### config.mk
export PLATFORM = asap7
export DESIGN_NAME = csr_access_unit_flat
export DESIGN_NICKNAME = d
export VERILOG_FILES = /design/src/rtl/csr_access_unit_pkg.sv /design/src/rtl/csr_access_unit_if.sv /design/src/rtl/csr_access_unit.sv /design/src/flat_wrapper.sv
export SDC_FILE = /design/constraint.sdc
export NUM_CORES = 1
export LEC_CHECK = 0
export ABC_CLOCK_PERIOD_IN_PS = 800
export BUFFER_PORTS_ARGS = -buffer_cell BUFx4_ASAP7_75t_R
export CORE_MARGIN = 1
export CORE_UTILIZATION = 49
export CORNER = TC
export CTS_BUF_LIST = BUFx16f_ASAP7_75t_R
export DETAILED_ROUTE_END_ITERATION = 10
export PLACE_DENSITY = 0.79
export SYNTH_ARGS = -nofsm -noshare
export SYNTH_HDL_FRONTEND = slang
export SYNTH_SLANG_ARGS = --single-unit
export TNS_END_PERCENT = 30
### constraint.sdc
# times in ps, capacitances in fF
create_clock -name clk -period 800 [get_ports clk]
set_input_delay 200 -clock clk [delete_from_list [all_inputs] [get_ports clk]]
set_output_delay 200 -clock clk [all_outputs]
set_load 5 [all_outputs]
### src/rtl/csr_access_unit_pkg.sv
// Shared types and helpers for the Zicsr access sequencer: funct3 encodings,
// FSM states and CSR address field decoding.
package csr_access_unit_pkg;

    localparam int XLEN = 32;

    typedef logic [11:0] csr_addr_t;
    typedef logic [1:0]  priv_t;

    typedef enum logic [2:0] {
        OP_RW  = 3'b001,
        OP_RS  = 3'b010,
        OP_RC  = 3'b011,
        OP_RWI = 3'b101,
        OP_RSI = 3'b110,
        OP_RCI = 3'b111
    } op_t;

    typedef enum logic [1:0] {
        ST_IDLE,
        ST_READ,
        ST_WRITE,
        ST_RESP
    } state_t;

    // Address bits [11:10] == 2'b11 mark the read-only CSR space.
    function automatic logic is_read_only(csr_addr_t addr);
        return addr[11:10] == 2'b11;
    endfunction

    function automatic priv_t min_priv(csr_addr_t addr);
        return addr[9:8];
    endfunction

endpackage

### src/rtl/csr_access_unit_if.sv
// Execute-stage request/response handshake plus the csr_file read/write port.
// The slave view belongs to csr_access_unit; the master view to its environment.
interface csr_access_unit_if;
    import csr_access_unit_pkg::*;

    logic                  req_valid;
    logic                  req_ready;
    logic [2:0]            req_op;
    csr_addr_t             req_address;
    logic [XLEN-1:0]       req_operand;
    logic [4:0]            req_uimm;
    logic                  req_rs1_zero;
    priv_t                 priv;

    logic                  resp_valid;
    logic                  resp_ready;
    logic [XLEN-1:0]       resp_data;
    logic                  resp_illegal;

    csr_addr_t             csr_read_address;
    logic [XLEN-1:0]       csr_read_data;
    csr_addr_t             csr_write_address;
    logic [XLEN-1:0]       csr_write_data;
    logic                  csr_write_enable;

    modport slave (
        input  req_valid, req_op, req_address, req_operand, req_uimm, req_rs1_zero, priv,
        input  resp_ready, csr_read_data,
        output req_ready, resp_valid, resp_data, resp_illegal,
        output csr_read_address, csr_write_address, csr_write_data, csr_write_enable
    );

    modport master (
        output req_valid, req_op, req_address, req_operand, req_uimm, req_rs1_zero, priv,
        output resp_ready, csr_read_data,
        input  req_ready, resp_valid, resp_data, resp_illegal,
        input  csr_read_address, csr_write_address, csr_write_data, csr_write_enable
    );

endinterface

### src/rtl/csr_access_unit.sv
// Zicsr sequencer: accepts one CSR instruction, reads the old value, checks
// legality, issues at most one csr_file write and returns the old value.
module csr_access_unit
    import csr_access_unit_pkg::*;
#(
    parameter bit CHECK_PRIV  = 1'b1,
    parameter bit ZERO_ON_ILL = 1'b1
) (
    input  logic             clk,
    input  logic             rst,
    csr_access_unit_if.slave bus
);

    state_t          state_q, state_d;
    logic [2:0]      op_q, op_d;
    csr_addr_t       addr_q, addr_d;
    priv_t           priv_q, priv_d;
    logic [XLEN-1:0] src_q, src_d;
    logic            wr_q, wr_d;
    logic [XLEN-1:0] old_q, old_d;
    logic [XLEN-1:0] new_q, new_d;
    logic            ill_q, ill_d;

    logic [XLEN-1:0] src_in;
    logic            wr_in;
    logic [XLEN-1:0] alu_new;
    logic            illegal_op;
    logic            illegal;

    always_comb begin
        src_in = bus.req_op[2] ? {27'b0, bus.req_uimm} : bus.req_operand;
        // Set/clear forms only write when their source names a nonzero value.
        case (bus.req_op)
            OP_RW, OP_RWI:   wr_in = 1'b1;
            OP_RSI, OP_RCI:  wr_in = (bus.req_uimm != 5'd0);
            default:         wr_in = !bus.req_rs1_zero;
        endcase

        alu_new    = src_q;
        illegal_op = 1'b0;
        case (op_q)
            OP_RW, OP_RWI:   alu_new = src_q;
            OP_RS, OP_RSI:   alu_new = bus.csr_read_data | src_q;
            OP_RC, OP_RCI:   alu_new = bus.csr_read_data & ~src_q;
            default:         illegal_op = 1'b1;
        endcase

        illegal = illegal_op
                | (wr_q && is_read_only(addr_q))
                | (CHECK_PRIV && (min_priv(addr_q) > priv_q));
    end

    always_comb begin
        state_d = state_q;
        op_d    = op_q;
        addr_d  = addr_q;
        priv_d  = priv_q;
        src_d   = src_q;
        wr_d    = wr_q;
        old_d   = old_q;
        new_d   = new_q;
        ill_d   = ill_q;

        case (state_q)
            ST_IDLE: begin
                if (bus.req_valid) begin
                    op_d    = bus.req_op;
                    addr_d  = bus.req_address;
                    priv_d  = bus.priv;
                    src_d   = src_in;
                    wr_d    = wr_in;
                    state_d = ST_READ;
                end
            end
            ST_READ: begin
                old_d   = bus.csr_read_data;
                new_d   = alu_new;
                ill_d   = illegal;
                state_d = (wr_q && !illegal) ? ST_WRITE : ST_RESP;
            end
            ST_WRITE: state_d = ST_RESP;
            ST_RESP: begin
                if (bus.resp_ready) state_d = ST_IDLE;
            end
            default: state_d = ST_IDLE;
        endcase
    end

    always_ff @(posedge clk or posedge rst) begin
        if (rst) begin
            state_q <= ST_IDLE;
            op_q    <= '0;
            addr_q  <= '0;
            priv_q  <= '0;
            src_q   <= '0;
            wr_q    <= 1'b0;
            old_q   <= '0;
            new_q   <= '0;
            ill_q   <= 1'b0;
        end else begin
            state_q <= state_d;
            op_q    <= op_d;
            addr_q  <= addr_d;
            priv_q  <= priv_d;
            src_q   <= src_d;
            wr_q    <= wr_d;
            old_q   <= old_d;
            new_q   <= new_d;
            ill_q   <= ill_d;
        end
    end

    // Outputs decode straight from registered state so nothing glitches on inputs.
    assign bus.req_ready         = (state_q == ST_IDLE) && !rst;
    assign bus.resp_valid        = (state_q == ST_RESP);
    assign bus.resp_data         = (ZERO_ON_ILL && ill_q) ? '0 : old_q;
    assign bus.resp_illegal      = ill_q;
    assign bus.csr_read_address  = addr_q;
    assign bus.csr_write_address = addr_q;
    assign bus.csr_write_data    = new_q;
    assign bus.csr_write_enable  = (state_q == ST_WRITE);

endmodule

### src/flat_wrapper.sv
// flat-port wrapper written by rule: the top's interface ports become plain ports
module csr_access_unit_flat import csr_access_unit_pkg::*;
#(
    parameter bit CHECK_PRIV  = 1'b1,
    parameter bit ZERO_ON_ILL = 1'b1
)
  (clk, rst, bus_req_valid, bus_req_op, bus_req_address, bus_req_operand, bus_req_uimm, bus_req_rs1_zero, bus_priv, bus_resp_ready, bus_csr_read_data, bus_req_ready, bus_resp_valid, bus_resp_data, bus_resp_illegal, bus_csr_read_address, bus_csr_write_address, bus_csr_write_data, bus_csr_write_enable);
  csr_access_unit_if bus_i ();
  input  logic clk;
  input  logic rst;
  input wire logic [$bits(bus_i.req_valid)-1:0] bus_req_valid;
  input wire logic [$bits(bus_i.req_op)-1:0] bus_req_op;
  input wire logic [$bits(bus_i.req_address)-1:0] bus_req_address;
  input wire logic [$bits(bus_i.req_operand)-1:0] bus_req_operand;
  input wire logic [$bits(bus_i.req_uimm)-1:0] bus_req_uimm;
  input wire logic [$bits(bus_i.req_rs1_zero)-1:0] bus_req_rs1_zero;
  input wire logic [$bits(bus_i.priv)-1:0] bus_priv;
  input wire logic [$bits(bus_i.resp_ready)-1:0] bus_resp_ready;
  input wire logic [$bits(bus_i.csr_read_data)-1:0] bus_csr_read_data;
  output wire logic [$bits(bus_i.req_ready)-1:0] bus_req_ready;
  output wire logic [$bits(bus_i.resp_valid)-1:0] bus_resp_valid;
  output wire logic [$bits(bus_i.resp_data)-1:0] bus_resp_data;
  output wire logic [$bits(bus_i.resp_illegal)-1:0] bus_resp_illegal;
  output wire logic [$bits(bus_i.csr_read_address)-1:0] bus_csr_read_address;
  output wire logic [$bits(bus_i.csr_write_address)-1:0] bus_csr_write_address;
  output wire logic [$bits(bus_i.csr_write_data)-1:0] bus_csr_write_data;
  output wire logic [$bits(bus_i.csr_write_enable)-1:0] bus_csr_write_enable;
  assign bus_i.req_valid = bus_req_valid;
  assign bus_i.req_op = bus_req_op;
  assign bus_i.req_address = bus_req_address;
  assign bus_i.req_operand = bus_req_operand;
  assign bus_i.req_uimm = bus_req_uimm;
  assign bus_i.req_rs1_zero = bus_req_rs1_zero;
  assign bus_i.priv = bus_priv;
  assign bus_i.resp_ready = bus_resp_ready;
  assign bus_i.csr_read_data = bus_csr_read_data;
  assign bus_req_ready = bus_i.req_ready;
  assign bus_resp_valid = bus_i.resp_valid;
  assign bus_resp_data = bus_i.resp_data;
  assign bus_resp_illegal = bus_i.resp_illegal;
  assign bus_csr_read_address = bus_i.csr_read_address;
  assign bus_csr_write_address = bus_i.csr_write_address;
  assign bus_csr_write_data = bus_i.csr_write_data;
  assign bus_csr_write_enable = bus_i.csr_write_enable;
  csr_access_unit #(.CHECK_PRIV(CHECK_PRIV), .ZERO_ON_ILL(ZERO_ON_ILL)) u_core (.clk(clk), .rst(rst), .bus(bus_i));
endmodule
==> flow_summary.toml, run 1 <==
[run_status]
status = "completed"

[logic_synthesis]
synth-compound-area-share = 0.1523
yosysWarnings = 1
synthSimpleGateAreaFrac = 0.2342
synth-xor-area-share = 0
synth_cell_type_count = 27
synth_comb_area_leader = "simple AND/OR/NAND/NOR gates"
ys_seq_elements = 116
synthAdderAreaFrac = 0.001547
syn_avg_cell_area_um2 = 0.1411
synth_area_um2 = 84.80
syn_inst = 601
seq_area_frac_synth = 0.5186

[drt]
drt-m2-wl_um = 631
drc = 0
drt_first_pass_iters = 2
wl_m4_um = 229
ant_nets = 0
drt_wl_total_mm = 1.865
vias = 6251
via_per_inst = 6.392
dr_wl_m3_um = 908
detail_route.wl_per_cell_um = 1.907
drt_iter0_markers = 139

[place]
pre_cts_slack_ps = 267.3
place.gp.congestion = 0.5703
hpwl_mm = 1.328
dp.cells = 949
io_buffers = 182

[sta]
fmax_ghz = 1.864
fin_skew_ps = 4.979
worst_slew_pin_slew_ps = 248.7
hold_violations = 0
timing.final.crit_share = 0.6706
setup_tns_ps = 0
rsz0062_at_grt = "false"
final_max_slew_viol_count = 0
whs_ps = 60.72
setup_slack_ps = 263.5
period_minus_slack_ps = 536.5
report.final.setup_viol = 0
relSlewSlack = 0.2228

[layout]
fin_cells = 978
seq_area_um2 = 43.97
multi_input_area_um2 = 32.91
drive_gt1_frac = 0.3946
n_fill_cell = 893
synthToLayoutAreaGrowth_pct = 33.96
antennaDiodeCount = 0
final_nets = 963

[cts]
cts.path.max_buffers = 2
clock_latency_ps = 59
cts.sinks = 116
cts-buffers-inserted = 17
hold_buffers = 0
cts_setup_buffers = 0
cts_tree = "done"
clk_pin_slew_worst_paths_ps = 10
root_buffer = "BUFx16f"
cts_resized = 0
ctsHtreeMaxLevel = 4

[floorplanning]
initial_core_util = 0.4986
die_h_um = 15.16
dieArea_um2 = 229.7
io_pins = 183
fp.coreArea_um2 = 170.1
num_rows = 48
dieWidth_um = 15.16

[grt]
grt_max_degree = 87
grt_pass1_wl_mm = 2.963
grt_pass1_vias = 6054
gr-total-overflow = 0
grtUsageTotal = 0.1015

[power]
leakagePower_nw = 84.19
max-vdd-ir-drop_uv = 2819
finalPower_mw = 1.221
powerDensity_nw_per_um2 = 10750

[critical_path]
crit_path_end_kind = "primary output"
cp-start-kind = "input port"
r2r-start = "u_core.state_q[1]$_DFFE_PP0P_"
cp_max_fo = 32
worstPathRequired_ps = 600
worstSetupStartpoint = "rst"
slowest_stage = "INVx3"
arrival_ps = 336
crit_type = "input port to primary output"
cpMostUsedCell = "BUFx4"
worstPathCellList = "BUFx4 > INVx3 > AND2x2 > BUFx4"
slowest_delay_ps = 37

[worst_hold_path]
hp-class = "flip-flop to flip-flop"
holdCritStartpoint = "u_core.bus.resp_illegal$_DFFE_PP0P_"

[job]
maxCapViolCount = 0
worst max-delay path: cells and delay by family:
family                 cells  cell delay (ps)
buffers and inverters      3               89
AND/OR/NAND/NOR            1               32
synth_stat cells:
master / number / area, um^2
DFFASRHQNx1: 116 / 43.97
INVx1: 85 / 3.718
OA21x2: 80 / 8.165
NOR2x1: 67 / 5.861
AND3x1: 60 / 5.249
NAND2x1: 42 / 3.674
BUFx2: 35 / 2.552
OR3x1: 34 / 2.974
AO21x2: 27 / 2.756
OR2x2: 14 / 1.225
BUFx3: 8 / 0.6998
AOI21x1: 7 / 0.8165
OA211x2: 6 / 0.6998
BUFx6f: 4 / 0.5832
AND2x2: 3 / 0.2624
NAND2x2: 2 / 0.2916
AND3x2: 1 / 0.1021
AND5x1: 1 / 0.1166
AO21x1: 1 / 0.08748
AO22x1: 1 / 0.1312
AOI22x1: 1 / 0.1458
BUFx12f: 1 / 0.2624
INVx2: 1 / 0.05832
MAJx2: 1 / 0.1312
OAI21x1: 1 / 0.1166
OR4x1: 1 / 0.1021
TIEHIx1: 1 / 0.04374
final cells by class:
cell class	count	area share
clock inverter	12	0.005904
tap	96	0.02464
clock buffer	17	0.04800
inverter	86	0.03363
sequential	116	0.3871
multi-input combinational	350	0.2897
tie	116	0.04467
timing repair buffer	185	0.1663
placed cells by master (no fill, tap or decap), types with 2 or more instances in the layout:
cell           n
BUFx4        182
DFFASRHQNx1  116
TIEHIx1      116
INVx1         86
OA21x2        80
NOR2x1        67
AND3x1        60
NAND2x1       42
OR3x1         34
AO21x2        27
BUFx16f       17
OR2x2         14
INVx2         10
AOI21x1        7
OA211x2        6
AND2x2         3
NAND2x2        2
INVx3          2
BUFx3          2
registers in the layout (all words and copies together) (netlist names):
register                     cells
u_core.wr_q                      1
u_core.op_q                      2
u_core.bus.csr_write_data       32
u_core.old_q                    32
u_core.priv_q                    2
u_core.bus.resp_illegal          1
u_core.state_q                   2
u_core.src_q                    32
u_core.bus.csr_read_address     12
worst paths after layout:
path | endpoint | slack [ps] | cells after the start
setup / recovery | bus_req_ready | 264 | 4
hold / removal | u_core.bus.resp_illegal$_DFFE_PP0P_ | 61 | 1
setup reg to reg | u_core.bus.csr_write_data[20]$_DFFE_PP0P_ | 406 | 4
hold reg to reg | u_core.bus.resp_illegal$_DFFE_PP0P_ | 61 | 1
max in group asynchronous | u_core.bus.csr_write_data[4]$_DFFE_PP0P_ | 489 | 3
min in group asynchronous | u_core.bus.csr_write_data[15]$_DFFE_PP0P_ | 167 | 2
per-stage QoR:
step	cell area, um^2	util
2_1_floorplan	89.84	-
3_3_place_gp	107.5	0.6319
3_5_place_dp	107.5	0.6319
4_1_cts	113.6	0.6680
5_1_grt	113.6	0.6680
6_report	113.6	0.6680
cells by family after synthesis:
kind of cell | after synthesis
compound gates | 124
fa+ha+maj | 1
buf+inv | 134
flops | 116
other cells | 1
simple gates | 225
layer usage:
metal  track usage  part of all wire  vias to the layer above
M3          0.2041              0.49                      455
M7               0                 0                        -
M2          0.2151              0.34                     3346
M1               -                 -                     2335
M5         0.03878             0.051                        0
M6               0                 0                        0
M4         0.04175              0.12                      115
where the power goes:
| group | internal [mW] | switching (mW) |
|---|---|---|
| Sequential | 0.306 | 0.0619 |
| Combinational | 0.298 | 0.330 |
| Clock | 0.148 | 0.0778 |
| Total | 0.752 | 0.469 |
(Power assumes the default switching activity.)
==> run 2, diff against run 1 <==
- ABC_AREA: unset -> 1
- ABC_CLOCK_PERIOD_IN_PS: 800 -> 480
- clock period: 800 -> 480 ps (I/O delays scaled with it)
==> run 2 against run 1 <==
Net effect: worst setup slack got worse by 190 ps; critical path depth fell by 1; final cell count rose by 1.8%; utilization rose by 0.35 points; first-iteration DRC count rose by 11%; clock skew rose by 0.69 ps; critical endpoint is now bus_resp_data[14]; highest routed layer unchanged; synthesized area rose by 0.45%; flip-flop and latch count did not move; critical path type is now flip-flop to primary output; sequential power rose by 54%; worst hold slack improved by 8.2 ps; die area rose by 0.38%.
==> flow_summary.toml, run 2 <==
[cts]
cts.sinks = 116
cts_setup_buffers = 0
clk_pin_slew_worst_paths_ps = 10
cts.path.max_buffers = 2
cts_tree = "done"
hold_buffers = 0
ctsHtreeMaxLevel = 4
clock_latency_ps = 59
root_buffer = "BUFx16f"
cts-buffers-inserted = 17
cts_resized = 0

[drt]
drt_iter0_markers = 154
detail_route.wl_per_cell_um = 1.894
wl_m4_um = 224
drt_first_pass_iters = 4
vias = 6328
via_per_inst = 6.353
dr_wl_m3_um = 945
drc = 0
ant_nets = 0
drt-m2-wl_um = 635
drt_wl_total_mm = 1.886

[layout]
final_common_cell = "BUFx4"
drive_gt1_frac = 0.3122
antennaDiodeCount = 0
multi_input_area_um2 = 32.81
seq_area_um2 = 43.97
n_fill_cell = 862
synthToLayoutAreaGrowth_pct = 34.06
final_nets = 980
final_cell_mix = "BUFx4, AO21x1, DFFASRHQNx1, TIEHIx1, NOR2x1"
fin_cells = 996

[logic_synthesis]
syn_inst = 617
syn_avg_cell_area_um2 = 0.1380
synth_area_um2 = 85.18
yosysTopAreaCell = "DFFASRHQNx1"
ys_top_cells_by_area = "DFFASRHQNx1, AO21x1, NOR2x1"
ys.flop_type = "DFFASRHQNx1"
seq_area_frac_synth = 0.5163
yosysWarnings = 1
ys_seq_elements = 116
synth_cell_type_count = 23
async_reset_ff_frac = 1.000
yosys-top-cells-count = "AO21x1, DFFASRHQNx1, NOR2x1"
synth_top_area_frac = 0.5163
synth_most_common_cell = "AO21x1"

[sta]
fin_skew_ps = 5.674
worst_slew_pin_slew_ps = 222.7
report.final.setup_viol = 0
timing.final.crit_share = 0.8481
rsz0062_at_grt = "false"
hold_violations = 0
relSlewSlack = 0.3039
period_minus_slack_ps = 407.1
setup_tns_ps = 0
final_max_slew_viol_count = 0
fmax_ghz = 2.457

[run_status]
status = "completed"

[floorplanning]
die_h_um = 15.18
dieArea_um2 = 230.6
fp.coreArea_um2 = 170.1
dieWidth_um = 15.18
io_pins = 183
initial_core_util = 0.5009
num_rows = 48

[critical_path]
cp-start-kind = "flip-flop"
arrival_ps = 287
crit_type = "flip-flop to primary output"
worstPathRequired_ps = 360
cp_max_fo = 34
crit_path_end_kind = "primary output"

[grt]
grtUsageTotal = 0.1031
grt_max_degree = 116
grt_pass1_vias = 6236
grt_pass1_wl_mm = 3.031
gr-total-overflow = 0

[place]
dp.cells = 966
hpwl_mm = 1.369
place.gp.congestion = 0.5437
io_buffers = 182

[job]
maxCapViolCount = 0

[power]
powerDensity_nw_per_um2 = 16670
leakagePower_nw = 83.55
max-vdd-ir-drop_uv = 5106

[worst_hold_path]
hp-class = "flip-flop to flip-flop"
-- run 2: cell count changes in the layout (fill, tap and decap cells not counted), moves of 4 or more --
cell and delta:
NOR2x1 +42, AOI21x1 -5, AO21x1 +123, OR3x1 -33
OA211x2 -6, INVx1 +4, AO21x2 -4, NAND2x1 -37
OR2x2 -14, OA21x2 -50, OAI21x1 +6, AND3x1 -12
-- run 2: metal layers --
layer	global-route usage	share of wire	vias to the layer above
M7	0	0	-
M1	-	-	2387
M4	0.04985	0.12	111
M2	0.2116	0.34	3387
M3	0.2125	0.50	443
M5	0.03124	0.042	0
M6	0	0	0
-- run 2: worst max-delay path, cell delays in order, from the launching register on --
cell and delay [ps]:
DFFASRHQNx1 58, INVx2 86, NOR2x1 30, BUFx4 40
-- run 2: through the flow --
stage	utilization	hold WS [ps]	area [um^2]	power, mW	setup WS [ps]
after floorplan	-	66.66	90.24	1.317	49.38
after global routing	0.6715	67.19	114.2	1.970	62.43
after global placement	0.6351	71.21	108.0	1.517	124.9
final	0.6715	68.89	114.2	1.904	72.92
after detailed placement	0.6351	69.54	108.0	1.532	119.4
after CTS	0.6715	67.65	114.2	1.912	73.36
-- run 2: cell type report --
type,count,area share
Tie cell,116,0.04443
Clock inverter,13,0.006384
Clock buffer,17,0.04775
Sequential cell,116,0.3851
Multi-Input combinational cell,359,0.2873
Tap cell,96,0.02451
Timing Repair Buffer,188,0.1688
Inverter,91,0.03575
-- run 2: path summary, 6_finish.rpt --
path                                                      from                                   endpoint  slack (ps)  depth (start not counted)
max reg2reg                      u_core.state_q[1]$_DFFE_PP0P_  u_core.bus.csr_write_data[26]$_DFFE_PP0P_         146                          6
min reg2reg                            u_core.wr_q$_DFFE_PP0P_                    u_core.wr_q$_DFFE_PP0P_          69                          2
max                        u_core.bus.resp_illegal$_DFFE_PP0P_                          bus_resp_data[14]          73                          3
min in group asynchronous                                  rst               u_core.old_q[27]$_DFFE_PP0P_          69                          2
max in group asynchronous                                  rst  u_core.bus.csr_write_data[19]$_DFFE_PP0P_         293                          3
min                                    u_core.wr_q$_DFFE_PP0P_                    u_core.wr_q$_DFFE_PP0P_          69                          2
-- run 2: power breakdown --
part	switching, mW	internal, mW
combinational	0.521	0.440
sequential	0.0956	0.470
clock	0.131	0.247
-- run 2: kinds of logic (layout without fill, tap and decap cells) --
family / Yosys count / after routing / share of synthesized area
other: 1 / 116 / 0.0005135
and+or+nand+nor: 171 / 171 / 0.1785
AOI/OAI and AO/OA: 188 / 188 / 0.2066
DFF: 116 / 116 / 0.5163
buffers and inverters: 141 / 309 / 0.09808
==> run 3, diff against run 2 <==
- ABC_CLOCK_PERIOD_IN_PS: 480 -> 395
- CORE_UTILIZATION: 49 -> 54
- PLACE_DENSITY: 0.79 -> 0.82
- clock period: 480 -> 395 ps (I/O delays scaled with it)
==> run 3 against run 2 <==
Net effect: register-to-register slack got worse by 62 ps; design area increased by 0.42%; via count decreased by 0.38%; worst hold slack improved by 0.29 ps; global-route usage increased by 0.85 points; sequential power increased by 22%; flip-flop and latch count unchanged; die area decreased by 8.1%; critical path depth increased by 1; power increased by 22%; clock-buffer cell count unchanged; clock power increased by 25%; critical endpoint is now bus_resp_data[19].
==> flow_summary.toml, run 3 (same netlist as run 2, synthesis figures left out) <==
[drt]
via_per_inst = 6.317
ant_nets = 0
drt_first_pass_iters = 4
detail_route.wl_per_cell_um = 1.877
drt_iter0_markers = 160
drc = 0
drt_wl_total_mm = 1.873
vias = 6304

[cts]
clock_latency_ps = 58
ctsHtreeMaxLevel = 4
cts.path.max_buffers = 2
cts_tree = "done"
cts.sinks = 116
root_buffer = "BUFx16f"
cts_resized = 0
cts-buffers-inserted = 17
cts_setup_buffers = 0
clk_pin_slew_worst_paths_ps = 10
hold_buffers = 0

[sta]
rsz0062_at_grt = "false"
fmax_ghz = 2.754
hold_violations = 0
fin_skew_ps = 5.328
worst_slew_pin_slew_ps = 216.1
timing.final.crit_share = 0.9194
relSlewSlack = 0.3248
report.final.setup_viol = 0
period_minus_slack_ps = 363.2
final_max_slew_viol_count = 0
setup_tns_ps = 0

[place]
hpwl_mm = 1.385
dp.cells = 966
io_buffers = 182
place.gp.congestion = 0.5797

[critical_path]
worstPathRequired_ps = 296
rr_worst_depth = 6
setup.worst_path.end = "bus_resp_data[19]"
cp_max_fo = 15
worstSetupStartpoint = "u_core.bus.resp_illegal$_DFFE_PP0P_"
ff2ff_setup_slack_ps = 84
arrival_ps = 264
crit_path_end_kind = "primary output"
crit_type = "flip-flop to primary output"
r2r-start = "u_core.state_q[1]$_DFFE_PP0P_"
cp-start-kind = "flip-flop"
crit-reg2reg-capture = "u_core.old_q[7]$_DFFE_PP0P_"

[power]
powerDensity_nw_per_um2 = 20330
max-vdd-ir-drop_uv = 5075
finalPower_mw = 2.331
leakagePower_nw = 84.44

[job]
maxCapViolCount = 0

[grt]
grt_max_degree = 117
grt_pass1_wl_mm = 3.003
gr-total-overflow = 0
grtUsageTotal = 0.1116
grt_pass1_vias = 6258

[run_status]
status = "completed"

[layout]
antennaDiodeCount = 0
drive_gt1_frac = 0.3201
final_nets = 984
seq_area_um2 = 43.97
multi_input_area_um2 = 32.81
fin_cells = 998
final_cell_mix = "BUFx4, AO21x1, DFFASRHQNx1, TIEHIx1, NOR2x1"
final_common_cell = "BUFx4"
n_fill_cell = 768
synthToLayoutAreaGrowth_pct = 34.63

[floorplanning]
num_rows = 46
die_h_um = 14.56
initial_core_util = 0.5474
dieArea_um2 = 212.0
fp.coreArea_um2 = 155.6
io_pins = 183
dieWidth_um = 14.56

[worst_hold_path]
hp-class = "flip-flop to flip-flop"
hold_depth = 2
-- run 3: per-stage QoR --
step | hold slack [ps] | setup slack (ps) | instance area, um^2 | util
after floorplan | 66.66 | 6.884 | 90.24 | -
after global placement | 70.47 | 92.06 | 108.3 | 0.6960
after detailed placement | 69.40 | 87.87 | 108.3 | 0.6960
after CTS | 67.26 | 28.51 | 114.7 | 0.7370
after global routing | 66.94 | 17.80 | 114.7 | 0.7370
final | 69.18 | 31.84 | 114.7 | 0.7370
-- run 3: layout make-up --
class | count | area share
Clock inverter | 15 | 0.008010
Tie cell | 116 | 0.04425
Timing Repair Buffer | 192 | 0.1716
Sequential cell | 116 | 0.3835
Clock buffer | 17 | 0.04755
Tap cell | 92 | 0.02339
Multi-Input combinational cell | 359 | 0.2861
Inverter | 91 | 0.03560
-- run 3: worst max-delay path, cell delays in order (launching register included) --
cell and delay (ps):
DFFASRHQNx1 58, INVx2 46, BUFx3 51, NOR2x1 16, BUFx4 33
-- run 3: worst min-delay path by stage --
stage,from,endpoint,slack (ps)
after CTS,bus_priv[1],u_core.priv_q[1]$_DFFE_PP0P_,67
final,u_core.wr_q$_DFFE_PP0P_,u_core.wr_q$_DFFE_PP0P_,69
after global placement,u_core.wr_q$_DFFE_PP0P_,u_core.wr_q$_DFFE_PP0P_,70
after floorplan,u_core.wr_q$_DFFE_PP0P_,u_core.wr_q$_DFFE_PP0P_,67
after global routing,bus_req_address[11],u_core.bus.csr_read_address[11]$_DFFE_PP0P_,67
after detailed placement,u_core.wr_q$_DFFE_PP0P_,u_core.wr_q$_DFFE_PP0P_,69
-- run 3: metal layers --
layer / wire, um / vias up / global-route usage
M7: 0 / - / 0
M6: 0 / 0 / 0
M5: 112 / 0 / 0.04894
M4: 256 / 121 / 0.05183
M3: 942 / 520 / 0.2261
M2: 562 / 3266 / 0.2221
M1: - / 2397 / -
-- run 3: power by group --
part / internal [mW] / leakage, nW / switching (mW) / total [mW]
sequential: 0.571 / 19.7 / 0.117 / 0.688
clock: 0.302 / 9.54 / 0.168 / 0.470
combinational: 0.537 / 55.2 / 0.636 / 1.17
total: 1.41 / 84.4 / 0.921 / 2.33
